### config.mk
export PLATFORM = asap7
export DESIGN_NAME = glyph_writer8x8
export DESIGN_NICKNAME = d
export VERILOG_FILES = /design/src/rtl/glyph_writer8x8_pkg.sv /design/src/rtl/glyph_writer8x8.sv
export SDC_FILE = /design/constraint.sdc
export NUM_CORES = 1
export LEC_CHECK = 0
export ABC_CLOCK_PERIOD_IN_PS = 530
export BUFFER_PORTS_ARGS = -buffer_cell BUFx2_ASAP7_75t_R
export CORE_ASPECT_RATIO = 1.1
export CORE_MARGIN = 1
export CORE_UTILIZATION = 51
export CORNER = TC
export DETAILED_ROUTE_END_ITERATION = 8
export PLACE_DENSITY = 0.73
export SLEW_MARGIN = 20
export SYNTH_ARGS = -nofsm -noshare
export SYNTH_HDL_FRONTEND = slang
export SYNTH_SLANG_ARGS = --single-unit
export TNS_END_PERCENT = 100
### constraint.sdc
# times in ps, capacitances in fF
create_clock -name i_clk -period 530 [get_ports i_clk]
set_clock_uncertainty 20 [all_clocks]
set_input_delay 26.5 -clock i_clk [delete_from_list [all_inputs] [get_ports i_clk]]
set_output_delay 26.5 -clock i_clk [all_outputs]
set_load 1 [all_outputs]
### src/rtl/glyph_writer8x8_pkg.sv
// Shared font constants: glyph store size, writer commands, writer states.
// Also imported by the character generator, which reads the same address layout.
package glyph_writer8x8_pkg;

  localparam int FONT_ENTRIES = 16384;
  localparam int ADDR_W       = 14;

  typedef enum logic [1:0] {
    CMD_MONO  = 2'b00,
    CMD_ALPHA = 2'b01,
    CMD_CLEAR = 2'b10,
    CMD_RSVD  = 2'b11
  } cmd_e;

  typedef enum logic [1:0] {
    ST_IDLE  = 2'b00,
    ST_ROW   = 2'b01,
    ST_CLEAR = 2'b10
  } state_e;

endpackage

### src/rtl/glyph_writer8x8.sv
// Glyph store writer: expands one 8-pixel row command into eight alpha writes,
// or sweeps the whole store to zero. Addresses are {char, row, column}.
module glyph_writer8x8 #(
  parameter int FONT_ENTRIES = glyph_writer8x8_pkg::FONT_ENTRIES
) (
  input  logic        i_clk,
  input  logic        i_rst,
  input  logic        i_valid,
  output logic        o_ready,
  input  logic [1:0]  i_cmd,
  input  logic [7:0]  i_char,
  input  logic [2:0]  i_row,
  input  logic [23:0] i_data,
  output logic        o_we,
  output logic [13:0] o_addr,
  output logic [2:0]  o_wdata,
  output logic        o_busy
);

  import glyph_writer8x8_pkg::*;

  localparam logic [13:0] LAST = 14'(FONT_ENTRIES - 1);

  state_e      r_state, w_next;
  cmd_e        r_cmd;
  logic [7:0]  r_char;
  logic [2:0]  r_row;
  logic [23:0] r_data;
  logic [2:0]  r_col, w_col;
  logic [13:0] r_clr, w_clr;
  logic        r_we, w_we;
  logic [13:0] r_addr, w_addr;
  logic [2:0]  r_wdata, w_wdata;
  logic        r_busy;
  logic        w_ready;
  logic        w_acc;

  function automatic logic [2:0] expand(
    input cmd_e        cmd,
    input logic [23:0] d,
    input logic [2:0]  c
  );
    logic [4:0] lo;
    lo = 5'd21 - 5'd3 * {2'b00, c};
    if (cmd == CMD_MONO)
      return d[{2'b00, 3'd7 - c}] ? 3'd7 : 3'd0;
    return d[lo +: 3];
  endfunction

  // Ready only from state: the last write of a sequence overlaps acceptance.
  assign w_ready = (r_state == ST_IDLE)
                 | ((r_state == ST_ROW) && (r_col == 3'd7))
                 | ((r_state == ST_CLEAR) && (r_clr == LAST));
  assign w_acc   = i_valid && w_ready;

  always_comb begin
    w_next  = r_state;
    w_we    = 1'b0;
    w_addr  = r_addr;
    w_wdata = r_wdata;
    w_col   = r_col;
    w_clr   = r_clr;
    unique case (r_state)
      ST_IDLE: ;
      ST_ROW: begin
        if (r_col != 3'd7) begin
          w_col   = r_col + 3'd1;
          w_we    = 1'b1;
          w_addr  = {r_char, r_row, w_col};
          w_wdata = expand(r_cmd, r_data, w_col);
        end else begin
          w_next = ST_IDLE;
        end
      end
      ST_CLEAR: begin
        if (r_clr != LAST) begin
          w_clr   = r_clr + 14'd1;
          w_we    = 1'b1;
          w_addr  = w_clr;
          w_wdata = 3'd0;
        end else begin
          w_next = ST_IDLE;
        end
      end
      default: w_next = ST_IDLE;
    endcase
    if (w_acc) begin
      unique case (i_cmd)
        CMD_MONO, CMD_ALPHA: begin
          w_next  = ST_ROW;
          w_col   = 3'd0;
          w_we    = 1'b1;
          w_addr  = {i_char, i_row, 3'd0};
          w_wdata = expand(cmd_e'(i_cmd), i_data, 3'd0);
        end
        CMD_CLEAR: begin
          w_next  = ST_CLEAR;
          w_clr   = 14'd0;
          w_we    = 1'b1;
          w_addr  = 14'd0;
          w_wdata = 3'd0;
        end
        default: begin
          w_next = ST_IDLE;
          w_we   = 1'b0;
        end
      endcase
    end
  end

  always_ff @(posedge i_clk or posedge i_rst) begin
    if (i_rst) begin
      r_state <= ST_IDLE;
      r_cmd   <= CMD_MONO;
      r_char  <= '0;
      r_row   <= '0;
      r_data  <= '0;
      r_col   <= '0;
      r_clr   <= '0;
      r_we    <= 1'b0;
      r_addr  <= '0;
      r_wdata <= '0;
      r_busy  <= 1'b0;
    end else begin
      r_state <= w_next;
      r_col   <= w_col;
      r_clr   <= w_clr;
      r_we    <= w_we;
      r_addr  <= w_addr;
      r_wdata <= w_wdata;
      r_busy  <= (w_next != ST_IDLE);
      if (w_acc) begin
        r_cmd  <= cmd_e'(i_cmd);
        r_char <= i_char;
        r_row  <= i_row;
        r_data <= i_data;
      end
    end
  end

  assign o_ready = w_ready;
  assign o_we    = r_we;
  assign o_addr  = r_addr;
  assign o_wdata = r_wdata;
  assign o_busy  = r_busy;

endmodule

==> out/results.txt, run 1 <==
Outcome: completed
CP Class: flip-flop to flip-flop
Area grow syn2layout: 30.6%
# Max-Cap Violations: 0
Ys flop type: DFFASRHQNx1
Fin Hold WS: 8.61 ps
CP Cell Sequence: OR5x1, OR5x1, OA21x2, OR2x6, BUFx6f, NAND2x1, OA21x2, BUFx2
Antenna diodes: 0
Die footprint: 170 sq um
Reg2reg start: r_clr[0]$_DFF_PP0_
Seq/Total Area, Yosys: 0.446
Gate Count Post-Synth: 434
Final period utilization: 0.961
Final ANT Viol Nets: 0
Slew Limit Fails: 0
FF+latch count, synth: 73
Hold crit path type: input pin to flip-flop
Gr ovfl total: 0
Worst setup startpoint: r_clr[0]$_DFF_PP0_
Worst R2R Setup Slack: 21 ps
Area share of the largest cell type after synthesis: 0.446
CTS Buffer Depth: 2
Hold_sp: i_cmd[0]
CTS root buffer: BUFx4
Unrepaired setup endpoints after global routing: no
Drt first-iter violations: 154
CTS sink cnt: 73
CP Launch Type: flip-flop
Top-count cell post-synth: DFFASRHQNx1
Peak supply drop: 2.75 mV
Fin nets: 718
Max Fclk: 1.96 GHz
Crit path arrival time: 537 ps
Post-DP HPWL: 848 um
Avg WL per Cell: 1.65 um
Die Span X: 12.5 um
Layout fillers: 651
Critical path depth: 8
Final wirelength: 1.26 mm
Post-cts repair resize count: 0
Delay-heaviest family, CP: simple AND/OR/NAND/NOR gates
Synth cell types: 41
Avg Cell Area, Syn: 0.143 sq um
Post-Syn Area: 62.1 sq um
Slew headroom: 0.588
Setup violators final: 0
Num CTS Buffers: 9
Site Rows: 42
Slowest cell delay on critical path: 90 ps
Synth top cells by count: 73 x DFFASRHQNx1, 58 x NAND2x1, 50 x OA21x2, 49 x INVx1, 31 x AO21x1
Final instance area: 81.0 sq um
Setup TNS: 0 ps
WHS Path Cells: 4
Via density: 6.33
Final min period: 509 ps
# Post-CTS Setup Buffers: 0
Vias in the first global route: 4703
P_leak: 0.0761 uW
First-pass GRT wire length: 2.11 mm
DRC viols: 0
Slowest CP cell: OR5x1
Port Buffers: 59
Dpl ws: 51.0 ps
Clock insertion delay at the later pin of the skew report: 63 ps
Largest net degree at the start of global routing: 56
Core ar.: 119 sq um
Yosys warnings: 1
H-tree depth: 3
CP Data Required Time: 558 ps
CTS clk-pin slew, worst paths: 24 ps
GRT Util Overall: 0.0962
DP Area: 69.8 sq um
Post-synth ARST share: 1.00
Die Span Y: 13.6 um
Worst-Margin Slew: 132 ps
Num ports: 60
Final Hold Fails: 0
Buf/Inv on CP: 2
R2r worst-path depth: 8
Post-synth top area cell: DFFASRHQNx1
Crit. End Element: flip-flop
Setup ws final: 20.8 ps
Final cell count without fillers: 767
Via Count: 4858
Initial core utilization: 0.522
First drt pass iteration count: 4
Inst Count DP: 627
Crit-path max FO: 55
GP Congestion: 0.579
Layout cell share with drive strength beyond 1: 0.464
Top cells by area, synth: DFFASRHQNx1 45%, OA21x2 8.2%, NAND2x1 8.2%
CTS tree: built
PwrDens: 3260 mW/mm^2
-- kinds of logic after synthesis --
kind of cell           after synthesis  synth area share
AO/OA/AOI/OAI                      151             0.274
AND/OR/NAND/NOR                    127             0.188
buffers and inverters               78            0.0804
flip-flops                          73             0.446
XOR/XNOR                             4            0.0106
other                                1          0.000705
-- stage by stage --
stage / power (uW) / util
3_5_place_dp: 139 / 0.587
5_1_grt: 271 / 0.682
2_1_floorplan: 133 / -
3_3_place_gp: 139 / 0.587
4_1_cts: 263 / 0.676
6_report: 264 / 0.682
-- routing by layer --
metal / track usage / up-vias / wire length [um]
M1: - / 1905 / -
M2: 0.201 / 2664 / 427
M3: 0.213 / 244 / 693
M4: 0.0260 / 45 / 104
M5: 0.0269 / 0 / 37
M6: 0 / 0 / 0
M7: 0 / - / 0
-- repair_timing --
action | 4_1_cts | 5_1_grt
hold endpoints to repair | 73 | 9
hold buffers | 119 | 3
endpoints found under the setup margin | 0 | 0
-- placed cells by master (no fill, tap or decap), types with 3 or more instances in the layout --
| master | Yosys | routed |
|---|---|---|
| OR4x1 | 3 | 3 |
| DFFASRHQNx1 | 73 | 73 |
| INVx1 | 49 | 48 |
| TIEHIx1 | 1 | 73 |
| BUFx2 | 15 | 182 |
| BUFx4 | 0 | 9 |
| OA21x2 | 50 | 50 |
| AO21x1 | 31 | 31 |
| AO22x2 | 6 | 6 |
| NOR2x1 | 7 | 7 |
| OA211x2 | 15 | 15 |
| AND3x1 | 9 | 9 |
| OR3x1 | 15 | 15 |
| AO221x1 | 5 | 5 |
| OR2x2 | 13 | 13 |
| OAI21x1 | 13 | 13 |
| BUFx3 | 4 | 5 |
| AO22x1 | 6 | 6 |
| AOI21x1 | 4 | 4 |
| BUFx10 | 0 | 4 |
| AO32x1 | 11 | 11 |
| AND2x2 | 13 | 13 |
| NAND2x1 | 58 | 58 |
-- flip-flops by register name, indices dropped and copies added, names as in the netlist --
name,cells
r_cmd,2
r_state,2
r_row,3
o_busy,1
r_col,3
r_clr,14
o_addr,14
r_data,23
r_char,8
o_wdata,3
-- final cells by class --
class                      instances  area (sq um)  share of cell area
multi-input combinational        282          29.3               0.362
sequential                        73          27.7               0.342
timing repair buffer             189          14.3               0.177
tie                               73          3.19              0.0394
tap                               84          2.45              0.0302
inverter                          50          2.22              0.0274
clock buffer                      13          1.60              0.0198
clock inverter                     3         0.233             0.00288
-- final timing paths --
path	endpoint
hold reg to reg	r_cmd[1]$_DFFE_PP0P_
hold / removal	o_wdata[0]$_DFF_PP0_
max in group asynchronous	r_data[22]$_DFFE_PP0P_
setup reg to reg	r_data[20]$_DFFE_PP0P_
setup / recovery	r_data[20]$_DFFE_PP0P_
min in group asynchronous	r_state[1]$_DFF_PP0_
-- worst min-delay path: cells and delay by family --
| family | cells | cell delay (ps) |
|---|---|---|
| AOI/OAI and AO/OA | 2 | 41 |
| buffers and inverters | 2 | 40 |
-- where the power goes --
part	total (uW)	leakage, uW	switching (uW)	internal, uW
clock network	117	0.00232	58.5	58.3
registers	121	0.0135	0	121
logic	25.9	0.0603	12.1	13.7
Power figures use the tool's default switching activity.
==> inputs of run 2 (changes only) <==
Settings changed: CORE_UTILIZATION 51 to 38, PLACE_DENSITY 0.73 to unset.
==> run 2 against run 1 <==
Flip-flop and latch count unchanged. Maximum frequency up 0.71%. Hold slack worse by 0.87 ps. Final area up 0.85%. First-iteration DRC count up 1.9%. Via count down 0.43%. Count of clock-buffer cells in the layout unchanged. Utilization down 17 points. Global-route usage down 2.0 points. Critical path type unchanged.
==> out/results.txt, run 2 (synthesis results as in run 1) <==
Area grow syn2layout: 31.7%
CP Data Required Time: 569 ps
Hold endpoint: o_wdata[0]$_DFF_PP0_
PwrDens: 3280 mW/mm^2
Setup violators final: 0
Reg2reg start: r_clr[1]$_DFF_PP0_
P_leak: 0.0766 uW
DRC viols: 0
Die footprint: 218 sq um
First drt pass iteration count: 4
Die Span Y: 15.4 um
Outcome: completed
Vias in the first global route: 4645
Avg WL per Cell: 1.69 um
Core ar.: 161 sq um
CTS tree: built
Num ports: 60
Final min period: 506 ps
GR Layer Usage M2: 0.158
Clock insertion delay at the later pin of the skew report: 64 ps
M3 wire len: 718 um
Via Count: 4837
Largest register FFs: 23
M4 WL: 80 um
# Post-CTS Setup Buffers: 0
H-tree depth: 3
Post-cts repair resize count: 0
Biggest register: r_data
Final instance area: 81.7 sq um
CP Launch Type: flip-flop
Hold_sp: i_cmd[0]
Fin Hold WS: 7.74 ps
Commonest cells after routing, fill and taps aside: 181 x BUFx2, 73 x DFFASRHQNx1, 73 x TIEHIx1
Peak supply drop: 1.25 mV
Layout cell share with drive strength beyond 1: 0.465
Antenna diodes: 0
Final Hold Fails: 0
Max Fclk: 1.98 GHz
Num CTS Buffers: 9
GR Layer Usage M4: 0.0199
DRT M2 WL: 480 um
Worst-Margin Slew: 136 ps
Routing usage on M3: 0.166
Hold crit path type: input pin to flip-flop
Worst R2R Setup Slack: 24 ps
GRT Util Overall: 0.0767
Slew headroom: 0.576
Hold_buf cts: 119
Commonest non-fill, non-tap cell in the layout: BUFx2
Final period utilization: 0.954
Reg-to-Reg End: o_addr[13]$_DFF_PP0_
Setup TNS: 0 ps
R2r worst-path depth: 8
Final ANT Viol Nets: 0
Layout fillers: 875
Crit. End Element: flip-flop
Largest net degree at the start of global routing: 53
Final wirelength: 1.33 mm
Gr ovfl total: 0
CTS sink cnt: 73
# Max-Cap Violations: 0
Site Rows: 49
Crit-path max FO: 25
DP Area: 70.3 sq um
Unrepaired setup endpoints after global routing: no
Via density: 6.19
CP Class: flip-flop to flip-flop
WHS Path Cells: 4
Fin nets: 719
Slew Limit Fails: 0
GP Congestion: 0.515
First-pass GRT wire length: 2.16 mm
Drt first-iter violations: 157
Crit path arrival time: 545 ps
CTS root buffer: BUFx4
Grt peak-use layer: M3
Post-DP HPWL: 905 um
CTS clk-pin slew, worst paths: 24 ps
Die Span X: 14.2 um
Port Buffers: 59
Initial core utilization: 0.386
CTS Buffer Depth: 2
## run 2: cell types whose count changed in the layout (fill, tap and decap cells not counted)
cell,before,now
BUFx2,182,181
BUFx3,5,6
BUFx16f,1,2
BUFx8,0,2
BUFx10,4,2
## run 2: final cells by class
cell class	instances	area, sq um	area share
multi-input cells	282	29.3	0.359
flip-flops and latches	73	27.7	0.339
repair buffers	190	14.5	0.178
tie cells	73	3.19	0.0391
well taps	98	2.86	0.0350
inverters	50	2.22	0.0271
clock buffers	13	1.68	0.0205
clock inverters	3	0.233	0.00286
## run 2: layer usage
metal	share of wire	vias to the layer above
M4	0.060	46
M2	0.36	2685
M6	0	0
M5	0.035	0
M7	0	-
M3	0.54	199
M1	-	1907
## run 2: metrics by stage
stage               worst slack [ps]  instances  utilization  power, uW
finish                          24.4        782        0.508        268
CTS                             24.0        777        0.503        267
floorplan                        128        506            -        133
global placement                51.9        642        0.437        139
detailed placement              45.6        642        0.437        139
global route                    11.4        782        0.508        277
## run 2: power breakdown
group / total (uW) / switching, uW / internal (uW)
registers: 121 / 0 / 121
logic: 26.2 / 12.2 / 13.9
clock network: 120 / 59.0 / 61.1
## run 2: how the worst max path moves through the flow
stage	from	endpoint	cells past startpoint
2_1_floorplan	r_clr[1]$_DFF_PP0_	r_clr[1]$_DFF_PP0_	9
3_3_place_gp	r_clr[1]$_DFF_PP0_	o_addr[13]$_DFF_PP0_	7
3_5_place_dp	r_clr[1]$_DFF_PP0_	o_addr[13]$_DFF_PP0_	7
4_1_cts	r_clr[1]$_DFF_PP0_	o_addr[13]$_DFF_PP0_	8
5_1_grt	r_clr[1]$_DFF_PP0_	o_addr[13]$_DFF_PP0_	8
6_report	r_clr[1]$_DFF_PP0_	o_addr[13]$_DFF_PP0_	8
## run 2: worst max-delay path, cell delays in order, from the launching register on
cell and delay [ps]:
DFFASRHQNx1 82, OR5x1 73, OR5x1 88, OA21x2 39
OR2x6 43, AO21x1 73, OA21x2 39, AO21x1 22
BUFx2 19
